[src/rtl/noc_pkt_injector_pkg.sv]
// Shared field widths and FSM encoding for the node-0 packet injector.
package noc_pkt_injector_pkg;

    localparam int X_SIZE_DEF  = 2;
    localparam int Y_SIZE_DEF  = 2;
    localparam int PCK_NUM_DEF = 8;
    localparam int ITER_DEF    = 4;

    typedef enum logic [1:0] {
        ST_IDLE = 2'd0,
        ST_SEND = 2'd1,
        ST_WAIT = 2'd2,
        ST_DONE = 2'd3
    } state_t;

endpackage

[src/rtl/noc_resp_checker.sv]
// Response field extraction, payload/destination check and duplicate scoreboard.
module noc_resp_checker
    import noc_pkt_injector_pkg::*;
#(
    parameter int X_SIZE   = X_SIZE_DEF,
    parameter int Y_SIZE   = Y_SIZE_DEF,
    parameter int PCK_NUM  = PCK_NUM_DEF,
    parameter int ITER     = ITER_DEF,
    parameter int NUM_PKTS = 16
) (
    input  logic                                      clk,
    input  logic                                      rst,
    input  logic                                      clr,
    input  logic                                      active,
    input  logic [X_SIZE+Y_SIZE+PCK_NUM+8*ITER-1:0]   i_data,
    input  logic                                      i_valid,
    output logic                                      good,
    output logic                                      bad
);

    localparam int XY = X_SIZE + Y_SIZE;
    localparam logic [PCK_NUM:0] NPK = NUM_PKTS[PCK_NUM:0];

    logic [XY-1:0]          dest;
    logic [PCK_NUM-1:0]     pnum;
    logic                   fault;
    // Sized to the full packet-number space so any received p indexes safely.
    logic [2**PCK_NUM-1:0]  sb_q;

    function automatic logic [7:0] exp_byte(input logic [PCK_NUM-1:0] p, input int k);
        logic [31:0] s;
        s = 32'(p) + 32'(k);
        return 8'hff - s[7:0];
    endfunction

    always_comb begin
        dest  = i_data[XY-1:0];
        pnum  = i_data[XY +: PCK_NUM];
        fault = (dest != '0) || ({1'b0, pnum} >= NPK) || sb_q[pnum] || !active;
        for (int k = 0; k < ITER; k++) begin
            if (i_data[XY+PCK_NUM+8*k +: 8] != exp_byte(pnum, k)) fault = 1'b1;
        end
        good = i_valid && !fault;
        bad  = i_valid && fault;
    end

    always_ff @(posedge clk) begin
        if (rst || clr) begin
            sb_q <= '0;
        end else if (good) begin
            sb_q[pnum] <= 1'b1;
        end
    end

endmodule

[src/rtl/noc_pkt_injector.sv]
// Node-0 traffic initiator: injects NUM_PKTS requests round-robin and checks the responses.
module noc_pkt_injector
    import noc_pkt_injector_pkg::*;
#(
    parameter int X_SIZE   = X_SIZE_DEF,
    parameter int Y_SIZE   = Y_SIZE_DEF,
    parameter int PCK_NUM  = PCK_NUM_DEF,
    parameter int ITER     = ITER_DEF,
    parameter int NUM_PKTS = 16,
    parameter int TIMEOUT  = 1024
) (
    input  logic                                      clk,
    input  logic                                      rst,
    input  logic                                      start,
    output logic [X_SIZE+Y_SIZE+PCK_NUM+8*ITER-1:0]   o_data,
    output logic                                      o_valid,
    input  logic                                      i_ready,
    input  logic [X_SIZE+Y_SIZE+PCK_NUM+8*ITER-1:0]   i_data,
    input  logic                                      i_valid,
    output logic                                      done,
    output logic                                      pass,
    output logic                                      timeout,
    output logic [15:0]                               err_cnt,
    output logic [PCK_NUM:0]                          rx_cnt
);

    localparam int XY    = X_SIZE + Y_SIZE;
    localparam int W     = XY + PCK_NUM + 8*ITER;
    localparam int NODES = 2**XY;
    localparam int TW    = $clog2(TIMEOUT + 1);
    localparam logic [PCK_NUM:0] NPK     = NUM_PKTS[PCK_NUM:0];
    localparam logic [PCK_NUM:0] IDX_ONE = {{PCK_NUM{1'b0}}, 1'b1};
    localparam logic [TW-1:0]    TMO     = TIMEOUT[TW-1:0];

    state_t           state_q, state_d;
    logic [PCK_NUM:0] tx_idx_q;
    logic [TW-1:0]    idle_q;
    logic             start_run, tx_fire, last_tx, rx_all, rx_stall, rx_active;
    logic             rx_good, rx_bad;

    function automatic logic [W-1:0] make_req(input logic [PCK_NUM:0] idx);
        logic [W-1:0] pkt;
        logic [31:0]  dest;
        logic [31:0]  b;
        pkt  = '0;
        // Skip node 0 by folding p onto 1..NODES-1.
        dest = (32'(idx) % 32'(NODES - 1)) + 32'd1;
        pkt[XY-1:0]        = dest[XY-1:0];
        pkt[XY +: PCK_NUM] = idx[PCK_NUM-1:0];
        for (int k = 0; k < ITER; k++) begin
            b = 32'(idx) + 32'(k);
            pkt[XY+PCK_NUM+8*k +: 8] = b[7:0];
        end
        return pkt;
    endfunction

    function automatic logic [15:0] sat_inc16(input logic [15:0] v);
        return (v == 16'hffff) ? v : v + 16'd1;
    endfunction

    noc_resp_checker #(
        .X_SIZE   (X_SIZE),
        .Y_SIZE   (Y_SIZE),
        .PCK_NUM  (PCK_NUM),
        .ITER     (ITER),
        .NUM_PKTS (NUM_PKTS)
    ) u_checker (
        .clk     (clk),
        .rst     (rst),
        .clr     (start_run),
        .active  (rx_active),
        .i_data  (i_data),
        .i_valid (i_valid),
        .good    (rx_good),
        .bad     (rx_bad)
    );

    always_comb begin
        start_run = start && ((state_q == ST_IDLE) || (state_q == ST_DONE));
        tx_fire   = o_valid && i_ready;
        last_tx   = tx_fire && (tx_idx_q == NPK);
        rx_all    = (state_q == ST_WAIT) && (rx_cnt == NPK);
        rx_stall  = (state_q == ST_WAIT) && (idle_q == TMO);
        rx_active = (state_q == ST_SEND) || (state_q == ST_WAIT);
        state_d   = state_q;
        case (state_q)
            ST_IDLE, ST_DONE: if (start)              state_d = ST_SEND;
            ST_SEND:          if (last_tx)            state_d = ST_WAIT;
            ST_WAIT:          if (rx_all || rx_stall) state_d = ST_DONE;
            default:                                  state_d = ST_IDLE;
        endcase
    end

    always_ff @(posedge clk) begin
        if (rst) state_q <= ST_IDLE;
        else     state_q <= state_d;
    end

    always_ff @(posedge clk) begin
        if (rst) begin
            o_data   <= '0;
            o_valid  <= 1'b0;
            tx_idx_q <= '0;
            idle_q   <= '0;
            rx_cnt   <= '0;
            err_cnt  <= '0;
            done     <= 1'b0;
            timeout  <= 1'b0;
        end else if (start_run) begin
            o_data   <= make_req('0);
            o_valid  <= 1'b1;
            tx_idx_q <= IDX_ONE;
            idle_q   <= '0;
            rx_cnt   <= '0;
            // A response landing with start is still unexpected and counts in the new run.
            err_cnt  <= {15'd0, rx_bad};
            done     <= 1'b0;
            timeout  <= 1'b0;
        end else begin
            if (tx_fire) begin
                if (last_tx) begin
                    o_valid <= 1'b0;
                end else begin
                    o_data   <= make_req(tx_idx_q);
                    tx_idx_q <= tx_idx_q + 1'b1;
                end
            end
            if (rx_good) rx_cnt <= rx_cnt + 1'b1;
            if (rx_bad)  err_cnt <= sat_inc16(err_cnt);
            if (state_q == ST_WAIT) idle_q <= i_valid ? '0 : idle_q + 1'b1;
            if (rx_all) begin
                done <= 1'b1;
            end else if (rx_stall) begin
                done    <= 1'b1;
                timeout <= 1'b1;
            end
        end
    end

    assign pass = done && (err_cnt == 16'd0) && !timeout;

endmodule

[config.mk]
export PLATFORM = ihp-sg13g2
export DESIGN_NAME = noc_pkt_injector
export DESIGN_NICKNAME = d
export VERILOG_FILES = /design/src/rtl/noc_pkt_injector_pkg.sv /design/src/rtl/noc_resp_checker.sv /design/src/rtl/noc_pkt_injector.sv
export SDC_FILE = /design/constraint.sdc
export NUM_CORES = 1
export LEC_CHECK = 0
export ABC_CLOCK_PERIOD_IN_PS = 2500
export BUFFER_PORTS_ARGS = -buffer_cell sg13g2_buf_4
export CAP_MARGIN = 25
export CORE_MARGIN = 18
export CORE_UTILIZATION = 53
export CTS_CLUSTER_SIZE = 6
export DETAILED_ROUTE_END_ITERATION = 12
export MAX_ROUTING_LAYER = Metal4
export PLACE_DENSITY = 0.91
export SKIP_LAST_GASP = 1
export SLEW_MARGIN = 20
export SYNTH_ARGS = -nofsm -noshare
export SYNTH_HDL_FRONTEND = slang
export SYNTH_SLANG_ARGS = --single-unit
[constraint.sdc]
create_clock -name clk -period 2.5 [get_ports clk]
set_input_delay 0.125 -clock clk [delete_from_list [all_inputs] [get_ports clk]]
set_output_delay 0.125 -clock clk [all_outputs]
set_load 0.05 [all_outputs]
== Yosys cells after proc, flatten, opt, wreduce, memory -nomap -nowiden ==
Cells that the tools add are included.
Word-level totals
  flip-flop bits (word level): 350
  output and inout bits: 73
  input bits: 49
  logic and storage cells: 115
Cells by class
  order comparisons: 3
  $add $sub $neg: 15
  multiplexer cells: 27
  divide/modulo/power cells: 1
  bitwise logic cells: 4
  reduce and logical (&&, ||, !) cells: 36
  equality and inequality tests: 16
Operators with widths (number)
  256-bit OR: 1
  38-bit 2-to-1 mux: 3
  8-bit by 2-bit adder with 8-bit output (second input constant): 4
  9-bit by 4-bit remainder unit with 32-bit output (second input constant): 1
  8-bit != test: 4
  8-bit subtractor (first input constant): 4
  9-bit by 1-bit adder with 9-bit output (second input constant): 2
  9-bit by 5-bit equality test with 1-bit output (second input constant): 2
  1-bit 2-to-1 mux: 17
  16-bit by 1-bit adder with 16-bit output (second input constant): 1
  8-bit by 1-bit adder with 8-bit output (second input constant): 2
  16-bit equality test (second input constant): 1
  16-bit logical NOT: 1
  2-bit AND reduction: 6
  11-bit by 1-bit adder with 11-bit output (second input constant): 1
  11-bit equality test (second input constant): 1
  11-bit 2-to-1 mux: 1
  1-bit logical AND: 10
  8-bit by 9-bit < comparator with 1-bit output (second input constant): 1
  1-bit binary-select mux with 8-bit select: 1
  1-bit demux with 8-bit select: 1
  8-bit by 1-bit greater-or-equal comparator with 1-bit output (second input constant): 1
  8-bit by 5-bit greater-or-equal comparator with 1-bit output (second input constant): 1
  2-bit nonzero test: 4
  14 further kinds: 31

== Logic depth before layout (Yosys ltp) ==
Gate-level depths: netlist (run 1).
  depth in word-level cells: 11
  depth in mapped cells: 15
  gate-level depth less buffers: 10

== Modules after synthesis ==
Synthesis (run 1) repeated with hierarchy kept, for this count alone.
Unflattened totals
  cells, all modules: 860
  area total of the unflattened synthesis: 13034.2 sq um
By module, submodules not included
  noc_pkt_injector: area an instance 8320.6 sq um, times used 1, sequential area each 3772.1 sq um, cells an instance 537
  noc_resp_checker: area an instance 4713.6 sq um, times used 1, sequential area each 1567.6 sq um, cells an instance 323

== Least setup slack after synthesis (run 1) ==
Ideal clock, no wire load.
  kind: reg-to-reg
  start: register err_cnt[1]
  end: register err_cnt[9]
  buffers on the path: 3
  path slack: 0.551 ns
  clock period less this slack: 1.949 ns
  setup time: 0.124 ns
  data arrival time: 1.825 ns
  stages on the path, launching flop included: 14
  required time: 2.376 ns
  path through: dfrbpq_1 buf_8 and4_1 buf_2 nand4_1 nor2_2 and4_1 and2_1 nand4_1 nand2_2 nor2_2 buf_4 a21o_1 a21oi_2
On the way
  longest elaborated chain between the ends: 3
  elaborated cells on any way between the ends: 4
  classes of those cells: add/sub: 1; eq/ne: 1; bitwise: 1; reduce/logical: 1
Ends and longest elaborated chain
  from (decl): RTL line noc_pkt_injector.sv:23  | output logic [15:0] err_cnt,
  from (signal assigned): RTL line noc_pkt_injector.sv:116  | err_cnt <= {15'd0, rx_bad};
  from (signal assigned): RTL line noc_pkt_injector.sv:129  | if (rx_bad) err_cnt <= sat_inc16(err_cnt);
  branches (longest 3 deep; another with 16-bit by 1-bit adder with 16-bit output)
Several ways; the timed one is not identified.
A chain may end at the register's enable or synchronous reset.

== Worst setup path after layout (run 1) ==
  start: register err_cnt[1]
  end: register err_cnt[5]
Same word-level chain as after synthesis.

==> results of run 1 <==
state kept, by name, indices dropped and copies added, names as in the netlist:
signal and cells:
rx_cnt 9, idle_q 11, o_valid 1, o_data 34, state_q 2, err_cnt 16
u_checker.sb_q 64, timeout 1, tx_idx_q 2, done 1
worst min path at each step:
stage | start | endpoint | slack, ns | cells past startpoint
finish | i_data[6] | u_checker.sb_q[3] | 0.05 | 4
detailed placement | u_checker.sb_q[63] | u_checker.sb_q[63] | 0.27 | 1
global placement | u_checker.sb_q[59] | u_checker.sb_q[59] | 0.26 | 1
global route | i_data[6] | u_checker.sb_q[3] | 0.05 | 4
CTS | i_data[6] | u_checker.sb_q[3] | 0.02 | 4
floorplan | start | state_q[1] | 0.21 | 1
power breakdown:
part | total [uW] | switching (uW) | internal (uW)
clock | 2720 | 813 | 1910
sequential | 3090 | 10.8 | 3080
combinational | 371 | 214 | 157
final cells by class:
type                            count  area [sq um]  share of cell area
Multi-Input combinational cell    665          7110               0.370
Sequential cell                   141          6910               0.360
Timing Repair Buffer              199          2380               0.124
Clock buffer                       49          1500              0.0783
Tie cell                          141          1020              0.0533
Inverter                           37           207              0.0108
Clock inverter                     13          70.8             0.00368
Yosys cell counts, types with 7 or more instances:
cell / count
sg13g2_dfrbpq_1: 141
sg13g2_nor2_1: 120
sg13g2_and2_1: 71
sg13g2_a21oi_1: 66
sg13g2_nand2_1: 60
sg13g2_buf_1: 52
sg13g2_xnor2_1: 45
sg13g2_o21ai_1: 39
sg13g2_inv_1: 34
sg13g2_nand3_1: 33
sg13g2_nor3_1: 33
sg13g2_mux4_1: 21
sg13g2_nor4_1: 20
sg13g2_xor2_1: 20
sg13g2_nand4_1: 18
sg13g2_nand2b_1: 16
sg13g2_buf_8: 13
sg13g2_nor2b_1: 13
sg13g2_buf_2: 12
sg13g2_a21o_1: 10
sg13g2_a22oi_1: 10
sg13g2_a221oi_1: 9
sg13g2_buf_4: 9
sg13g2_and4_1: 8
sg13g2_mux2_1: 8
sg13g2_or3_1: 8
sg13g2_nand3b_1: 7
sg13g2_or2_1: 7
per-layer routing:
metal   up-vias  GRT usage  share of wire  wire [microns]
Metal1     3765          -              -               -
Metal2     3236      0.254           0.55           16800
Metal3      254      0.141           0.40           12400
Metal4        0    0.00534          0.045            1380
Metal5        -          -              0               0
logic make-up (layout without fill, tap and decap cells):
logic type | count (synthesis) | in the layout | synth area share
AOI/OAI and AO/OA | 136 | 136 | 0.0876
xor gates and xnor gates | 65 | 65 | 0.0613
buffers and inverters | 128 | 298 | 0.0882
DFF | 141 | 141 | 0.449
muxes | 29 | 29 | 0.0615
other | 1 | 141 | 0.000472
and+or+nand+nor | 435 | 435 | 0.252
stage by stage:
stage / util / setup WS [ns] / hold WS, ns
final: 0.680 / 0.298 / 0.0529
after global routing: 0.680 / 0.138 / 0.0468
after detailed placement: 0.621 / 0.146 / 0.266
after CTS: 0.679 / 0.205 / 0.0248
after floorplan: - / 0.551 / 0.212
after global placement: 0.621 / 0.257 / 0.264
worst max-delay path: stages (launching register included):
cell and delay [ns]:
sg13g2_dfrbpq_1 0.28, sg13g2_and4_1 0.24, sg13g2_nand4_1 0.25, sg13g2_nor2_2 0.16, sg13g2_and4_1 0.22, sg13g2_and2_1 0.13, sg13g2_nand4_1 0.22, sg13g2_nand2_2 0.11
sg13g2_nor2_2 0.07, sg13g2_buf_1 0.17, sg13g2_a21o_1 0.15, sg13g2_a21oi_1 0.07
repair_timing:
| action | in CTS | in global routing |
|---|---|---|
| hold endpoints to repair | 5 | 0 |
| setup buffers | 0 | 3 |
| hold buffers | 3 | 0 |
| setup endpoints to repair | 0 | 1 |
==> results.cfg, run 1 <==
[outcome]
status = finished with violations
failed_checks = max-fanout violations

[sta]
max_slew_margin = 0.810
setup_viol = 0
totalNegativeSetupSlack_ns = 0
fmax_mhz = 454
worst_clock_skew_ns = 0.0159
report.final.slew_viol_count = 0
timing.final.crit_share = 0.881
actual_transition_at_the_worst_max_transition_pin_ns = 0.477
rsz_0062_raised_after_global_routing = false
hold_viol_final = 0
fanout_violations = 1
finalCriticalPeriod_ns = 2.20

[floorplan]
die_area_sq_um = 42600
dieHeight_microns = 206
placement_rows = 44
die_width_microns = 206
core-area_sq_um = 28300
pin_count = 122
well_tap_count = 0
effective_utilization_at_floorplan = 0.544

[clocking]
clk_path_buf_depth = 3
insertion_delay_ns = 0.38
cts-htree-levels = 5
post_cts.resized_instances = 0
clkSinkCount = 141
tritoncts.num_buffers = 49
cts.clk_slew.worst_paths_ns = 0.03
cts_tree = done
clk_root_buffer_cell = sg13g2_buf_8

[routing]
wl_per_cell_microns = 24.6
vias_per_cell = 5.83
drt-total-wl_microns = 30600
via_count = 7255
drc = 0
detail-route-antenna-nets = 0
detail_route.iter0.violations = 482
detail_route.first_pass.iterations = 5

[finish]
areaGrowthSynthToFinish_pct = 24.9
final_area_sq_um = 19200
antenna_cell_count = 0
post_layout_nonfiller_instances = 1245
finish.net_count = 1283
fillers = 1323
drive_above_1_share = 0.158
layout_common_cells = sg13g2_dfrbpq_1 (141), sg13g2_tiehi (141), sg13g2_buf_4 (122)

[logic_synthesis]
library_cell_with_the_largest_summed_area_after_synthesis = sg13g2_dfrbpq_1
yosysUniqueCellTypes = 44
avgSynthCellArea_sq_um = 16.4
postSynth.topFlopCell = sg13g2_dfrbpq_1
synth_top_cells_by_area = sg13g2_dfrbpq_1 (45%), sg13g2_nor2_1 (5.7%), sg13g2_mux4_1 (5.2%)
synthesis.yosys.warnings = 1
synth-seq-area-share = 0.449
synth.ff_latch_count = 141
syn_inst = 935
yosys.area.top_type_share = 0.449
synth.cell_area_sq_um = 15400

[global_routing]
globalRouteTotalUtil = 0.134
pin_count_of_the_biggest_net_entering_global_routing = 17
grt_pass1_wl_microns = 48500
first_global_vias = 7283
overflow = 0
number_of_antenna_violations_at_the_first_check_in_global_routing = 0

[worst_setup_path]
setup.worst_path.start = err_cnt[1]
start_kind = flip-flop
crit_path_category = reg2reg
crit_required_ns = 2.73
critPathCaptureType = flip-flop
r2r_slack_ns = 0.30
critPathMaxFanout = 8
regToRegStartpoint = err_cnt[1]
crit-reg2reg-capture = err_cnt[5]
crit_end = err_cnt[5]
worstRegToRegCells = 11
arrival_time_reported_for_the_critical_path_endpoint_ns = 2.44

[place]
postPlaceCellArea_sq_um = 17600
port-buffer-count = 121
finalWeightedCongestion = 0.588
detailedPlacementHpwl_microns = 23700
numPlacedInstances = 1177

[job]
maxCapViolCount = 0

[power_and_ir_drop]
ir_drop_uv = 8450
p_per_area_nw_per_um2 = 322
fin_total_pwr_uw = 6190
leakage_uw = 0.700

[worst_hold_path]
hold_path.class = in2reg
Power figures use the tool's default switching activity.
==> run 2: changes to the inputs <==
CORE_ASPECT_RATIO = 0.9   (was default)
==> results.cfg, run 2 (synthesis gave the netlist of run 1 again) <==
[worst_setup_path]
critPathCaptureType = flip-flop
crit_required_ns = 2.74
crit_path_category = reg2reg
arrival_time_reported_for_the_critical_path_endpoint_ns = 2.58
start_kind = flip-flop
critPathMaxFanout = 8

[power_and_ir_drop]
comb_power_share = 0.060
p_switching_uw = 1050
power.share.clock = 0.441
leakage_uw = 0.717
ir_drop_uv = 4060
p_per_area_nw_per_um2 = 323
intPower_uw = 5150
power.sequential.fraction = 0.499
switching_share = 0.169
fin_total_pwr_uw = 6200

[sta]
setup_viol = 0
totalNegativeSetupSlack_ns = 0
worst_clock_skew_ns = 0.00751
finalCriticalPeriod_ns = 2.34
hold_viol_final = 0
max_slew_margin = 0.795
timing.final.crit_share = 0.935
rsz_0062_raised_after_global_routing = false
fmax_mhz = 428
actual_transition_at_the_worst_max_transition_pin_ns = 0.514
report.final.slew_viol_count = 0
fanout_violations = 1

[routing]
drc = 0
drt-total-wl_microns = 31600
detail-route-antenna-nets = 0
wl_per_cell_microns = 25.4
via_count = 7403
vias_per_cell = 5.94
detail_route.iter0.violations = 463
detail_route.first_pass.iterations = 5

[outcome]
failed_checks = max-fanout violations
status = finished with violations

[global_routing]
grt_pass1_wl_microns = 50000
first_global_vias = 7596
number_of_antenna_violations_at_the_first_check_in_global_routing = 0
pin_count_of_the_biggest_net_entering_global_routing = 17
overflow = 0
globalRouteTotalUtil = 0.137

[floorplan]
placement_rows = 42
dieHeight_microns = 198
effective_utilization_at_floorplan = 0.541
core-area_sq_um = 28400
well_tap_count = 0
pin_count = 122
die_area_sq_um = 42600
die_width_microns = 216

[clocking]
cts_post_setup_buffers_inserted = 0
clk_path_buf_depth = 3
clkSinkCount = 141
cts_tree = done
insertion_delay_ns = 0.37
cts-htree-levels = 5
tritoncts.num_buffers = 49
cts.clk_slew.worst_paths_ns = 0.02
clk_root_buffer_cell = sg13g2_buf_8

[finish]
finish.net_count = 1285
areaGrowthSynthToFinish_pct = 24.9
drive_above_1_share = 0.156
antenna_cell_count = 0
largest_register_ffs = 64
layout_common_cells = sg13g2_dfrbpq_1 (141), sg13g2_tiehi (141), sg13g2_buf_4 (123)
regMostFlops = u_checker.sb_q
reg.largest.list = u_checker.sb_q: 64 flops, o_data: 34 flops, err_cnt: 16 flops

[worst_hold_path]
hold_path.class = in2reg

[job]
maxCapViolCount = 0

[place]
finalWeightedCongestion = 0.617
port-buffer-count = 121
detailedPlacementHpwl_microns = 23800
==> run 2: changes by cell type in the layout (fill, tap and decap cells not counted), sizes merged <==
cell and delta:
buf +2
==> run 2: timing repair <==
item	in CTS	in global routing
setup endpoints to repair	0	0
hold buffers	3	0
hold endpoints to repair	4	0
gates resized for setup	0	0
==> run 2: final timing paths <==
check | slack [ns] | endpoint | cells after the start | start
max | 0.16 | o_data[2] | 11 | o_data[24]
min | 0.08 | o_valid | 4 | i_ready
max reg2reg | 0.16 | o_data[2] | 11 | o_data[24]
min reg2reg | 0.27 | u_checker.sb_q[22] | 1 | u_checker.sb_q[22]
==> run 2: critical path: stages, from the launching register on <==
cell and delay [ns]:
sg13g2_dfrbpq_1 0.27, sg13g2_buf_2 0.16, sg13g2_and2_1 0.16, sg13g2_a21oi_1 0.09, sg13g2_a22oi_1 0.25, sg13g2_nor2_1 0.08
sg13g2_a221oi_1 0.45, sg13g2_a21o_1 0.24, sg13g2_a221oi_1 0.08, sg13g2_nor3_1 0.23, sg13g2_nand4_1 0.16, sg13g2_nand3_1 0.06
==> run 2: cell type report <==
cell class | instances | area (sq um)
repair buffers | 201 | 2390
clock inverters | 13 | 70.8
flip-flops and latches | 141 | 6910
fillers | 1296 | 9220
tie cells | 141 | 1020
multi-input cells | 665 | 7110
clock buffers | 49 | 1500
inverters | 37 | 207
==> run 2: per-layer routing <==
layer	up-vias	routed length (microns)	GRT usage
Metal4	0	1340	0.00235
Metal3	259	13600	0.153
Metal5	-	0	-
Metal1	3773	-	-
Metal2	3371	16700	0.251
==> run 2: metrics by stage <==
step / util / setup WS, ns / cells / instance area [sq um] / hold slack (ns)
after global placement: 0.619 / 0.243 / 1182 / 17600 / 0.264
after global routing: 0.676 / 0.00552 / 1247 / 19200 / 0.0608
after detailed placement: 0.619 / 0.158 / 1182 / 17600 / 0.266
final: 0.676 / 0.161 / 1247 / 19200 / 0.0786
after CTS: 0.676 / 0.218 / 1247 / 19200 / 0.0623
after floorplan: - / 0.551 / 1075 / 16400 / 0.212
==> run 2: power by group through the flow <==
stage / Clock [uW] / Combinational (uW) / Sequential, uW
final: 2730 / 372 / 3090
after global routing: 2860 / 404 / 3090
after CTS: 2750 / 365 / 3090
after detailed placement: 0 / 358 / 3120
after global placement: 0 / 352 / 3110
after floorplan: 0 / 241 / 3140
